==> config.mk <==
export PLATFORM = asap7
export DESIGN_NAME = edge_detect_multi
export DESIGN_NICKNAME = d
export VERILOG_FILES = /design/src/rtl/edge_detect_pkg.sv /design/src/rtl/edge_detect_chan.sv /design/src/rtl/edge_detect_multi.sv
export SDC_FILE = /design/constraint.sdc
export NUM_CORES = 1
export LEC_CHECK = 0
export BUFFER_PORTS_ARGS = -buffer_cell BUFx2_ASAP7_75t_R
export CORE_MARGIN = 1.2
export CORE_UTILIZATION = 50
export CORNER = TC
export DETAILED_ROUTE_END_ITERATION = 10
export PLACE_DENSITY = 0.81
export RECOVER_POWER = 50
export SYNTH_ARGS = -nofsm -noshare
export SYNTH_HDL_FRONTEND = slang
export SYNTH_HIERARCHICAL = 1
export SYNTH_MINIMUM_KEEP_SIZE = 0
export SYNTH_SLANG_ARGS = --single-unit
==> constraint.sdc <==
# times in ps, capacitances in fF
create_clock -name clk -period 315 [get_ports clk]
set_input_delay 63 -clock clk [delete_from_list [all_inputs] [get_ports clk]]
set_output_delay 63 -clock clk [all_outputs]
set_load 10 [all_outputs]
==> src/rtl/edge_detect_pkg.sv <==
// edge_detect_pkg
// Shared types and helpers for the multi-channel edge detector
// (edge_detect_multi / edge_detect_chan).
//   edge_mode_e  : 2-bit per-channel edge select (none / rise / fall / both)
//   chan_mode()  : pulls channel idx's 2-bit field out of a packed mode bus
// Optional feature macro used by the RTL: EDGE_DETECT_MULTI_FILTER_EN.
package edge_detect_pkg;

  typedef enum logic [1:0] {
    EDGE_NONE = 2'b00,
    EDGE_RISE = 2'b01,
    EDGE_FALL = 2'b10,
    EDGE_BOTH = 2'b11
  } edge_mode_e;

  // Widest channel count the helper below can address.
  localparam int MAX_CHANNELS = 32;
  localparam int MODE_BUS_W   = 2 * MAX_CHANNELS;

  // Channel idx occupies bits [2*idx+1:2*idx]. Callers zero-extend their
  // mode bus to MODE_BUS_W so one function serves every WIDTH.
  function automatic edge_mode_e chan_mode(input logic [MODE_BUS_W-1:0] bus,
                                           input int unsigned idx);
    return edge_mode_e'(bus[2*idx +: 2]);
  endfunction

endpackage

==> src/rtl/edge_detect_chan.sv <==
// edge_detect_chan
// One edge-detector channel: N-flop synchroniser, optional debounce filter,
// level register, registered pulse/direction outputs and a sticky flag.
// Optional feature: define EDGE_DETECT_MULTI_FILTER_EN to compile in the
// debounce counter (FILT_LEN consecutive cycles of a new level required).
// Ports:
//   clk        in  : clock, rising edge
//   rst_n      in  : asynchronous active-low reset
//   data_in    in  : raw asynchronous input
//   mode       in  : 2-bit edge select (edge_mode_e encoding)
//   clr        in  : sticky-flag clear, level-sensitive
//   edge_pulse out : one-cycle pulse per enabled edge
//   edge_dir   out : 1 rising / 0 falling, only while edge_pulse is high
//   event_flag out : sticky record of pulses
module edge_detect_chan
  import edge_detect_pkg::*;
#(
  parameter int   SYNC_STAGES = 2,
  parameter int   FILT_LEN    = 4,
  parameter logic INIT_LEVEL  = 1'b0
) (
  input  logic       clk,
  input  logic       rst_n,
  input  logic       data_in,
  input  logic [1:0] mode,
  input  logic       clr,
  output logic       edge_pulse,
  output logic       edge_dir,
  output logic       event_flag
);

  if (SYNC_STAGES < 2 || FILT_LEN < 1) begin : g_bad_params
    $error("edge_detect_chan: SYNC_STAGES must be >= 2 and FILT_LEN >= 1");
  end

  logic [SYNC_STAGES-1:0] sync_q, sync_d;
  logic                   level_q, level_d;
  logic                   pulse_q, pulse_d;
  logic                   dir_q, dir_d;
  logic                   flag_q, flag_d;
  logic                   sync_s;
  logic                   rise_en, fall_en;
  edge_mode_e             mode_e;

  assign sync_s = sync_q[SYNC_STAGES-1];

  always_comb begin
    sync_d = {sync_q[SYNC_STAGES-2:0], data_in};
  end

`ifdef EDGE_DETECT_MULTI_FILTER_EN
  localparam int              CNT_W    = $clog2(FILT_LEN) + 1;
  localparam logic [CNT_W-1:0] CNT_LAST = CNT_W'(FILT_LEN - 1);

  logic [CNT_W-1:0] cnt_q, cnt_d;

  // The level only moves once the synchronised input has disagreed with it
  // for FILT_LEN consecutive cycles; any agreement restarts the count.
  always_comb begin
    cnt_d   = '0;
    level_d = level_q;
    if (sync_s != level_q) begin
      if (cnt_q == CNT_LAST) begin
        level_d = sync_s;
      end else begin
        cnt_d = cnt_q + CNT_W'(1);
      end
    end
  end

  always_ff @(posedge clk or negedge rst_n) begin
    if (!rst_n) begin
      cnt_q <= '0;
    end else begin
      cnt_q <= cnt_d;
    end
  end
`else
  always_comb begin
    level_d = sync_s;
  end
`endif

  // The level register runs regardless of mode, so enabling a direction
  // later only reacts to edges that happen after that point.
  always_comb begin
    mode_e  = edge_mode_e'(mode);
    rise_en = (mode_e == EDGE_RISE) || (mode_e == EDGE_BOTH);
    fall_en = (mode_e == EDGE_FALL) || (mode_e == EDGE_BOTH);
    pulse_d = (level_d != level_q) && (level_d ? rise_en : fall_en);
    dir_d   = pulse_d & level_d;
    // Set has priority over clear so a pulse coinciding with clr is kept.
    flag_d  = pulse_q | (flag_q & ~clr);
  end

  always_ff @(posedge clk or negedge rst_n) begin
    if (!rst_n) begin
      sync_q  <= {SYNC_STAGES{INIT_LEVEL}};
      level_q <= INIT_LEVEL;
      pulse_q <= 1'b0;
      dir_q   <= 1'b0;
      flag_q  <= 1'b0;
    end else begin
      sync_q  <= sync_d;
      level_q <= level_d;
      pulse_q <= pulse_d;
      dir_q   <= dir_d;
      flag_q  <= flag_d;
    end
  end

  assign edge_pulse = pulse_q;
  assign edge_dir   = dir_q;
  assign event_flag = flag_q;

endmodule

==> src/rtl/edge_detect_multi.sv <==
// edge_detect_multi
// WIDTH independent edge-detector channels with per-channel run-time edge
// selection and sticky event flags, plus an OR of all flags.
// Optional feature: define EDGE_DETECT_MULTI_FILTER_EN to add a FILT_LEN-cycle
// debounce in every channel; without it FILT_LEN is ignored.
// Ports:
//   clk        in  : clock, rising edge
//   rst_n      in  : asynchronous active-low reset
//   data_in    in  [WIDTH]   : raw asynchronous inputs
//   mode       in  [2*WIDTH] : edge select, channel i at [2i+1:2i]
//   clr        in  [WIDTH]   : per-channel sticky-flag clear
//   edge_pulse out [WIDTH]   : one-cycle edge pulses
//   edge_dir   out [WIDTH]   : direction of the current pulse (1 = rising)
//   event_flag out [WIDTH]   : sticky flags
//   any_event  out           : OR of event_flag
module edge_detect_multi
  import edge_detect_pkg::*;
#(
  parameter int   WIDTH       = 4,
  parameter int   SYNC_STAGES = 2,
  parameter int   FILT_LEN    = 4,
  parameter logic INIT_LEVEL  = 1'b0
) (
  input  logic                 clk,
  input  logic                 rst_n,
  input  logic [WIDTH-1:0]     data_in,
  input  logic [2*WIDTH-1:0]   mode,
  input  logic [WIDTH-1:0]     clr,
  output logic [WIDTH-1:0]     edge_pulse,
  output logic [WIDTH-1:0]     edge_dir,
  output logic [WIDTH-1:0]     event_flag,
  output logic                 any_event
);

  if (WIDTH < 1 || WIDTH > MAX_CHANNELS) begin : g_bad_width
    $error("edge_detect_multi: WIDTH out of range");
  end

  for (genvar gi = 0; gi < WIDTH; gi++) begin : g_chan
    logic [1:0] chan_mode_sel;

    assign chan_mode_sel = chan_mode(MODE_BUS_W'(mode), gi);

    edge_detect_chan #(
      .SYNC_STAGES (SYNC_STAGES),
      .FILT_LEN    (FILT_LEN),
      .INIT_LEVEL  (INIT_LEVEL)
    ) u_chan (
      .clk        (clk),
      .rst_n      (rst_n),
      .data_in    (data_in[gi]),
      .mode       (chan_mode_sel),
      .clr        (clr[gi]),
      .edge_pulse (edge_pulse[gi]),
      .edge_dir   (edge_dir[gi]),
      .event_flag (event_flag[gi])
    );
  end

  assign any_event = |event_flag;

endmodule

==> asap7_excerpts/config.mk <==
# Some lines of asap7/config.mk
# The design's config.mk overrides what is set with ?=.
export DONT_USE_CELLS          = *x1p*_ASAP7* *xp*_ASAP7*
export DONT_USE_CELLS          += SDF* ICG*
export MIN_ROUTING_LAYER       ?= M2
export MIN_CLK_ROUTING_LAYER   ?= M4
export MAX_ROUTING_LAYER       ?= M7
==> asap7_excerpts/tech.lef <==
# Some lines of asap7/lef/asap7_tech_1x_201209.lef
LAYER M2
  TYPE ROUTING ;
  DIRECTION HORIZONTAL ;
  WIDTH 0.018 ;
  PITCH 0.045 0.036 ;
END M2
LAYER M3
  TYPE ROUTING ;
  DIRECTION VERTICAL ;
  PITCH 0.036 ;
  WIDTH 0.018 ;
END M3
LAYER M4
  TYPE ROUTING ;
  DIRECTION HORIZONTAL ;
  PITCH 0.048 ;
  WIDTH 0.024 ;
END M4
LAYER M5
  TYPE ROUTING ;
  DIRECTION VERTICAL ;
  PITCH 0.048 ;
  WIDTH 0.024 ;
END M5
LAYER M6
  TYPE ROUTING ;
  DIRECTION HORIZONTAL ;
  PITCH 0.064 ;
  WIDTH 0.032 ;
END M6
LAYER M7
  TYPE ROUTING ;
  DIRECTION VERTICAL ;
  PITCH 0.064 ;
  WIDTH 0.032 ;
  TYPE ROUTING ;
  DIRECTION VERTICAL ;
END M7
# Some lines of asap7/lef/asap7sc7p5t_28_R_1x_220121a.lef
SITE asap7sc7p5t
  CLASS CORE ;
  SIZE 0.054 BY 0.270 ;
END asap7sc7p5t
==> asap7_excerpts/setRC.tcl <==
# Some lines of asap7/setRC.tcl
# Resistance in kohm and capacitance in fF, per um of wire. Final timing uses extracted values instead.
set_layer_rc -layer M2 -resistance 4.62311E-02 -capacitance 1.84542E-01
set_layer_rc -layer M3 -resistance 3.63251E-02 -capacitance 1.53955E-01
set_layer_rc -layer M4 -resistance 2.03083E-02 -capacitance 1.89434E-01
set_layer_rc -layer M5 -resistance 1.93005E-02 -capacitance 1.71593E-01
set_layer_rc -layer M6 -resistance 1.18619E-02 -capacitance 1.76146E-01
set_layer_rc -layer M7 -resistance 1.25311E-02 -capacitance 1.47030E-01
set_wire_rc -signal -resistance 3.23151E-02 -capacitance 1.73323E-01
set_wire_rc -clock -resistance 5.13971E-02 -capacitance 1.44549E-01
==> asap7_excerpts/cells.lib <==
/* Excerpt of the cell library that the flow read, with its values unchanged. Cells: for some kinds
   of gate, the type with the most instances after synthesis of run 1. It also covers part of the
   worst setup path after layout of run 1. Delay tables are given for some arcs of that path, cut to
   the rows and columns near its slews and loads. Units and nominal conditions, the same in each
   file, are given once. Everything else is left out. */
/* asap7/lib/NLDM/asap7sc7p5t_INVBUF_RVT_TT_nldm_220122.lib.gz */
library (asap7sc7p5t_INVBUF_RVT_TT_nldm_211120) {
  delay_model : table_lookup;
  capacitive_load_unit (1,ff);
  leakage_power_unit : "1pW";
  time_unit : "1ps";
  voltage_unit : "1V";
  nom_temperature : 25;
  nom_voltage : 0.7;
  operating_conditions (PVT_0P7V_25C) {
    process : 1;
    temperature : 25;
    voltage : 0.7;
  }
  lu_table_template (delay_template_7x7_x1) {
    variable_1 : input_net_transition;
    variable_2 : total_output_net_capacitance;
  }
  cell (BUFx2_ASAP7_75t_R) {
    area : 0.0729;
    pin (Y) {
      direction : output;
      function : "A";
      timing () {
        related_pin : "A";
        timing_sense : positive_unate;
        timing_type : combinational;
        cell_fall (delay_template_7x7_x1) {
          index_1 ("10, 20, 40");
          index_2 ("2.88, 5.76, 11.52");
          values ( \
            "23.2247, 28.4881, 38.1668", \
            "26.8191, 32.0155, 41.7962", \
            "33.4216, 38.7057, 48.4234" \
          );
        }
      }
    }
    pin (A) {
      direction : input;
      capacitance : 0.534279;
    }
  }
  cell (INVx1_ASAP7_75t_R) {
    area : 0.04374;
    leakage_power () {
      value : 51.1588;
    }
    pin (Y) {
      direction : output;
      function : "!A";
      timing () {
        related_pin : "A";
        timing_sense : negative_unate;
        timing_type : combinational;
        cell_fall (delay_template_7x7_x1) {
          index_1 ("10, 20, 40");
          index_2 ("0.72, 1.44, 2.88");
          values ( \
            "7.71302, 10.1596, 14.8368", \
            "10.1061, 13.3743, 18.4017", \
            "13.269, 17.8226, 24.5832" \
          );
        }
      }
    }
    pin (A) {
      direction : input;
      capacitance : 0.619928;
    }
  }
}
/* asap7/lib/NLDM/asap7sc7p5t_SEQ_RVT_TT_nldm_220123.lib */
library (asap7sc7p5t_SEQ_RVT_TT_nldm_220123) {
  lu_table_template (delay_template_7x7) {
    variable_1 : input_net_transition;
    variable_2 : total_output_net_capacitance;
  }
  cell (DFFASRHQNx1_ASAP7_75t_R) {
    area : 0.37908;
    leakage_power () {
      value : 288.555;
    }
    pin (QN) {
      direction : output;
      function : "IQN";
      timing () {
        related_pin : "CLK";
        timing_sense : non_unate;
        timing_type : rising_edge;
        cell_rise (delay_template_7x7) {
          index_1 ("20, 40");
          index_2 ("1.44, 2.88, 5.76");
          values ( \
            "61.5683, 70.0939, 84.197", \
            "67.1315, 75.668, 89.7751" \
          );
        }
      }
    }
    pin (CLK) {
      direction : input;
      capacitance : 0.462899;
    }
    pin (D) {
      direction : input;
      capacitance : 0.561679;
    }
    pin (RESETN) {
      direction : input;
      capacitance : 0.73979;
    }
    pin (SETN) {
      direction : input;
      capacitance : 1.07945;
    }
    ff (IQN,IQNN) {
      clear : "!SETN";
      clocked_on : "CLK";
      next_state : "!D";
      preset : "!RESETN";
    }
  }
}
/* asap7/lib/NLDM/asap7sc7p5t_SIMPLE_RVT_TT_nldm_211120.lib.gz */
library (asap7sc7p5t_SIMPLE_RVT_TT_nldm_211120) {
  lu_table_template (delay_template_7x7_x1) {
    variable_1 : input_net_transition;
    variable_2 : total_output_net_capacitance;
  }
  cell (AND3x4_ASAP7_75t_R) {
    area : 0.20412;
    leakage_power () {
      value : 282.243;
    }
    pin (Y) {
      direction : output;
      function : "(A * B * C)";
    }
    pin (A) {
      direction : input;
      capacitance : 0.994911;
    }
    pin (B) {
      direction : input;
      capacitance : 0.952843;
    }
    pin (C) {
      direction : input;
      capacitance : 0.984791;
    }
  }
  cell (OR4x1_ASAP7_75t_R) {
    area : 0.10206;
    pin (Y) {
      direction : output;
      function : "(A) + (B) + (C) + (D)";
      timing () {
        related_pin : "D";
        timing_sense : positive_unate;
        timing_type : combinational;
        cell_fall (delay_template_7x7_x1) {
          index_1 ("10, 20");
          index_2 ("0.72, 1.44");
          values ( \
            "37.6846, 41.7428", \
            "39.549, 43.6281" \
          );
        }
      }
    }
    pin (A) {
      direction : input;
      capacitance : 0.596175;
    }
    pin (B) {
      direction : input;
      capacitance : 0.551855;
    }
    pin (C) {
      direction : input;
      capacitance : 0.547777;
    }
    pin (D) {
      direction : input;
      capacitance : 0.567232;
    }
  }
}
# == Word-level counts from Yosys, hierarchy flattened ==
# Index checks and enable logic that the tools add are counted.
# totals
reg_bits,24
output_inout_bits,13
# op_classes
eq_ne,16
mux,4
bitwise,16
reduce_logical,13
# ops
cell,n
2-bit equality test (second input constant),8
1-bit bitwise AND,8
2-bit by 1-bit equality test with 1-bit output (second input constant),4
1-bit logical OR,8
1-bit logical AND,4
1-bit 2-to-1 mux,4
1-bit inequality test,4
1-bit inverter,4
1-bit OR,4
4-bit OR reduction,1

# == Longest topological paths before layout ==
# Gate-level depths: netlist of run 1.
# depth
depth_word,5
mapped_depth,3

# == Cells and area by module ==
# Netlist of run 1, hierarchy kept.
# by_module_without_submodules
mod,instances,cells_each,area_per_inst_um2,seq_area_each_um2
edge_detect_chan,4,17,3.208,2.274
edge_detect_multi,1,1,0.102,0.000

# == Worst setup path after synthesis of run 1 ==
# Ideal clock, no wire load.
# synth_timing
path_kind,reg-to-output
startpoint,register g_chan[3].u_chan.flag_q
endpoint,output port any_event
t_arrival_ps,186.6
required_ps,252.0
setup_slack_ps,65.4
path_stages_with_launch,3
n_path_buf,0
cell_sequence,DFFASRHQNx1 > INVx1 > OR4x1
# synth_via
elab_chain_cells,1
# synth_lines
item,line_no,text
"start, declared",edge_detect_chan.sv:40,"logic flag_q, flag_d;"
"start signal, assigned",edge_detect_chan.sv:108,flag_q <= flag_d;
4-bit OR reduction,edge_detect_multi.sv:60,assign any_event = |event_flag;
"end, declared",edge_detect_multi.sv:32,output logic any_event
# No other way between the ends.

# == Worst setup path in the final report of run 1 ==
# layout_timing
startpoint,register g_chan[1].u_chan.flag_q
endpoint,output port any_event
# layout_via
elab_chain_cells,1
# layout_lines
item,line_no
"start, declared",edge_detect_chan.sv:40
"start signal, assigned",edge_detect_chan.sv:108
4-bit OR reduction,edge_detect_multi.sv:60
# No other way between the ends.

# == Cells and area after synthesis of run 1, for the excerpt's cell types ==
# synth_cells_by_type
cell,n,total_area_um2
DFFASRHQNx1,24,9.098
INVx1,20,0.875
AND3x4,4,0.816
OR4x1,1,0.102
other types (5),20,2.041
total,69,12.932

# == Slew, load and delay along the final worst setup path of run 1 ==
# Extracted parasitics: loads include the wires, and delays are computed at the effective capacitance, not at the whole load.
# layout_launch
path_kind,reg-to-output
launch_clock_arrival_ps,48.7
# layout_path_arcs
cell,arc,edges,wire_delay_in_ps,input_slew_ps,fanout,load_cap_fF,arc_delay_ps
DFFASRHQNx1,CLK->QN,rise->rise,0.0,38.7,2,1.71,68.3
INVx1,A->Y,rise->fall,0.1,28.9,2,1.30,14.5
OR4x1,D->Y,fall->fall,0.1,15.8,1,0.68,38.5
BUFx2,A->Y,fall->fall,0.1,13.5,1,10.16,36.6
# layout_path_end
t_arrival_ps,207.8
required_ps,252.0
setup_slack_ps,44.2

==> metrics.txt, run 1 <==
diode count 0; FF+latch count, synth 24; number of global-route vias before repair 695; Iteration-0 DRC Markers 31; fin crit period 271 ps; Synth area leader DFFASRHQNx1; die height 7.49 um; Worst path slowest cell DFFASRHQNx1; Worst EP required 252 ps; RSZ-0062 raised after global routing false; Mapped Cells 69; Die X 7.49 um; CP Capture Type primary output; synth unique cells 9; Initial Utilization 53.0%; H-Tree Depth 1; Yosys Warn Count 36; status finished clean; WL final 188 um; Fmax 3.69 GHz; CP cell instances INVx1, OR4x1, BUFx2; fill cell count 124; mean post-synth cell area 0.187 um^2; first-pass iteration count of the detailed router 2; core area 24.4 um^2; worst-path maximum fanout 2; clock sinks 24; Root Buffer BUFx2; Startpoint Class register; largest net degree at the start of global routing 25; clk_skew 3.20 ps; sequential cell area 9.10 um^2; Final nets 142; Hold Startpoint data_in[0]; RR Startpoint g_chan[1].u_chan/sync_q[1]$_DFF_PN0_; Total GRT Usage 4.63%; CTS tree built; # placed instances 155; Crit Path Class register to primary output; mapped cell area 12.9 um^2; Max Root-Sink Buffers 2; area of the multi-input gates 2.43 um^2; # hold bufs at CTS 0; Max rail drop VDD 4.45 mV; Slew Limit Fails 0; wire length per cell 1.18 um; routed vias/inst 4.52; worst skew pair latency 48 ps; Hold Fails Final Rpt 0; io pins 31; period utilization 86.0%; CP Data Arrival Time 208 ps; number of buffers created by CTS 3; first-pass GRT wire length 326 um; share of layout cells above drive strength 1 37.4%; most frequent cells in the layout BUFx2, DFFASRHQNx1, TIEHIx1, INVx1; final setup TNS 0 ps; Hold Path Class primary input to register; Least-Margin Pin Slew 102 ps; Final setup viols 0; Yosys top cell area share 70.3%; Setup WS pre-CTS 104 ps; Critical Path Source g_chan[1].u_chan/event_flag$_DFF_PN0_; Clock Pin Slew Worst Setup and Hold Paths 39 ps; critical path's largest stage delay 68 ps; non-filler cells, final 159; die area 56.0 um^2; maximum capacitance violations 0; Pwr Density 9080 nW/um^2; sequential-to-total area share from yosys stat 70.3%; Area contributors post-synth DFFASRHQNx1, INVx1, AND3x4, OR2x6, OAI21x1; leakage 10.5 nW; slew margin rel. 68.3%; drc violations 0; synth-to-layout area growth 34.8%; most common cell after layout, fill and taps aside BUFx2; total grt overflow 0; DRT antenna net count 0; Core Rows 18; Gates resized, CTS repair 0; port bufs 30; hpwl dp 160 um; post-route setup slack 44.2 ps; Post-CTS Repair Setup Buffers 0; via count 719; GP Congestion 0.479
==> registers in the layout (all words and copies together) (netlist names) <==
signal / flops
g_chan.u_chan/edge_pulse: 4
g_chan.u_chan/level_q: 4
g_chan.u_chan/edge_dir: 4
g_chan.u_chan/sync_q: 8
g_chan.u_chan/event_flag: 4
==> critical path, delay by kind of cell (launching register included) <==
kind                   cells  cell delay (ps)
DFF                        1               68
and+or+nand+nor            1               39
buffers and inverters      2               51
==> final timing paths <==
| path | end | slack (ps) | cells past startpoint |
|---|---|---|---|
| worst max-delay path | any_event | 44 | 3 |
| worst min-delay path | g_chan[0].u_chan/sync_q[0]$_DFF_PN0_ | 6 | 1 |
| worst max register to register | g_chan[1].u_chan/edge_pulse$_DFF_PN0_ | 164 | 3 |
| worst min register to register | g_chan[2].u_chan/sync_q[1]$_DFF_PN0_ | 45 | 1 |
| max in group asynchronous | g_chan[1].u_chan/level_q$_DFF_PN0_ | 266 | 1 |
| min in group asynchronous | g_chan[2].u_chan/event_flag$_DFF_PN0_ | 20 | 1 |
==> logic make-up (layout without fill, tap and decap cells) <==
kind of cell	Yosys count	count (layout)	synth area share (%)
buffers and inverters	24	58	9.47
AO/OA/AOI/OAI	4	4	3.61
flip-flops	24	24	70.3
other	4	24	1.35
AND/OR/NAND/NOR	13	13	15.2
==> routing by layer <==
metal | vias to the layer above | track usage (%) | routed length, um
M6 | 0 | 0 | 0
M2 | 384 | 9.62 | 71
M4 | 14 | 2.61 | 20
M1 | 276 | - | -
M5 | 0 | 2.82 | 10
M3 | 45 | 8.04 | 84
M7 | - | 0 | 0
==> cell usage after synthesis (all sizes together) <==
master and number:
AND3 8, DFFASRHQN 24, OR4 1, OR2 4, OAI21 4, INV 24, TIEHI 4
==> report_power, final <==
part / internal [mW] / total (mW) / leakage, nW / switching [mW]
Clock: 0.0205 / 0.0465 / 0.443 / 0.0260
Sequential: 0.0725 / 0.0764 / 4.10 / 0.00393
Combinational: 0.0117 / 0.0354 / 5.98 / 0.0237
Total: 0.105 / 0.158 / 10.5 / 0.0537
==> metrics by stage <==
stage / hold WS, ps / utilization [%] / total power [mW] / instance area (um^2)
global placement: 46.8 / 69.8 / 0.114 / 17.0
detailed placement: 47.6 / 69.8 / 0.114 / 17.0
global route: 2.84 / 71.4 / 0.164 / 17.4
CTS: 5.74 / 71.4 / 0.159 / 17.4
floorplan: 41.8 / - / 0.103 / 13.8
finish: 6.29 / 71.4 / 0.158 / 17.4
==> final cells by class <==
type / count / area share (%)
Tie cell: 24 / 6.02
Timing Repair Buffer: 30 / 12.5
Sequential cell: 24 / 52.2
Clock buffer: 4 / 2.26
Tap cell: 36 / 6.02
Multi-Input combinational cell: 17 / 14.0
Inverter: 24 / 7.02
Note: power is estimated with default switching activity, not from simulation.
==> run 2, diff against run 1 <==
- BUFFER_PORTS_ARGS: -buffer_cell BUFx2_ASAP7_75t_R -> default
- DONT_BUFFER_PORTS: default -> 1
- GPL_ROUTABILITY_DRIVEN: default -> 0
- PLACE_DENSITY: 0.81 -> 0.71
==> metrics.txt, run 2 (synthesized netlist as in run 1, its figures left out) <==
fin crit period 268 ps; first-pass GRT wire length 296 um; share of layout cells above drive strength 1 26.7%; DRT antenna net count 0; worst skew pair latency 47 ps; Pwr Density 8850 nW/um^2; Gates resized, CTS repair 0; diode count 0; non-filler cells, final 141; drc violations 0; critical path's largest stage delay 75 ps; Initial Utilization 53.0%; CP Data Arrival Time 205 ps; final setup TNS 0 ps; io pins 31; worst-path maximum fanout 2; fill cell count 112; routed vias/inst 4.52; CP Capture Type primary output; period utilization 84.9%; Die X 7.49 um; Startpoint Class register; Core Rows 18; Largest Register g_chan.u_chan/sync_q; Fmax 3.74 GHz; Slew Limit Fails 0; sequential cell area 9.10 um^2; Final setup viols 0; Crit Path Class register to primary output; Iteration-0 DRC Markers 22; die area 56.0 um^2; number of global-route vias before repair 608; H-Tree Depth 1; Least-Margin Pin Slew 100 ps; leakage 9.02 nW; clk_skew 0.523 ps; Power, Total 0.142 mW; synth-to-layout area growth 24.4%; CTS tree built; WHS 9.78 ps; Worst EP required 252 ps; status finished clean; Hold Fails Final Rpt 0; # hold bufs at CTS 5; clock sinks 24; hpwl dp 142 um; slew margin rel. 68.6%; wire length per cell 1.23 um; largest net degree at the start of global routing 25; Max rail drop VDD 4.18 mV; area of the multi-input gates 2.43 um^2; Root Buffer BUFx2; CP cell instances INVx1, OR4x1; core area 24.4 um^2; number of buffers created by CTS 3; most frequent cells in the layout DFFASRHQNx1, TIEHIx1, INVx1, BUFx2; post-route setup slack 47.5 ps; maximum capacitance violations 0; first-pass iteration count of the detailed router 2; total grt overflow 0; max reg flops 8; Hold Path Class primary input to register; die height 7.49 um; port bufs 0; Final nets 125; # placed instances 129; WL final 173 um; Clock Pin Slew Worst Setup and Hold Paths 36 ps; RSZ-0062 raised after global routing false; Post-CTS Repair Setup Buffers 0; Total GRT Usage 4.05%; Setup WS pre-CTS 105 ps; via count 638; Max Root-Sink Buffers 2; Worst path slowest cell OR4x1
run 2: cell count changes in the layout (fill, tap and decap cells not counted), sizes merged:
cell  delta
BUF     -18
run 2: layout make-up:
class	instances	share of cell area (%)
Clock buffer	3	1.36
Inverter	24	7.62
Multi-Input combinational cell	17	15.1
Sequential cell	24	56.6
Tap cell	36	6.53
Tie cell	24	6.53
Timing Repair Buffer	13	6.26
run 2: critical path, delay by kind of cell (launching register included):
kind,cells,cell delay (ps)
buffers and inverters,1,15
DFF,1,67
and+or+nand+nor,1,75
run 2: report_power, final:
group          switching [mW]  leakage (nW)  internal [mW]
combinational          0.0227          4.71        0.00933
clock                  0.0237         0.205         0.0100
sequential            0.00389          4.10         0.0726
run 2: per-layer routing:
layer	GRT usage (%)	routed length [um]	up-vias
M5	2.08	12	0
M6	0	0	0
M1	-	-	241
M3	7.49	79	47
M2	7.89	57	338
M7	0	0	-
M4	2.61	23	12
run 2: path summary, 6_finish.rpt:
| kind | from | endpoint | slack (ps) | cells after the start |
|---|---|---|---|---|
| worst min-delay path | data_in[3] | g_chan[3].u_chan/sync_q[0]$_DFF_PN0_ | 10 | 1 |
| min in group asynchronous | rst_n | g_chan[1].u_chan/edge_pulse$_DFF_PN0_ | 23 | 1 |
| max in group asynchronous | rst_n | g_chan[2].u_chan/sync_q[1]$_DFF_PN0_ | 265 | 1 |
| worst max register to register | g_chan[3].u_chan/sync_q[1]$_DFF_PN0_ | g_chan[3].u_chan/edge_pulse$_DFF_PN0_ | 164 | 3 |
| worst max-delay path | g_chan[1].u_chan/event_flag$_DFF_PN0_ | any_event | 47 | 2 |
| worst min register to register | g_chan[0].u_chan/sync_q[0]$_DFF_PN0_ | g_chan[0].u_chan/sync_q[1]$_DFF_PN0_ | 45 | 1 |
run 2: through the flow:
stage | util (%) | instance area (um^2)
global placement | 62.3 | 15.2
finish | 65.9 | 16.1
floorplan | - | 13.8
detailed placement | 62.3 | 15.2
CTS | 64.7 | 15.8
global route | 65.9 | 16.1
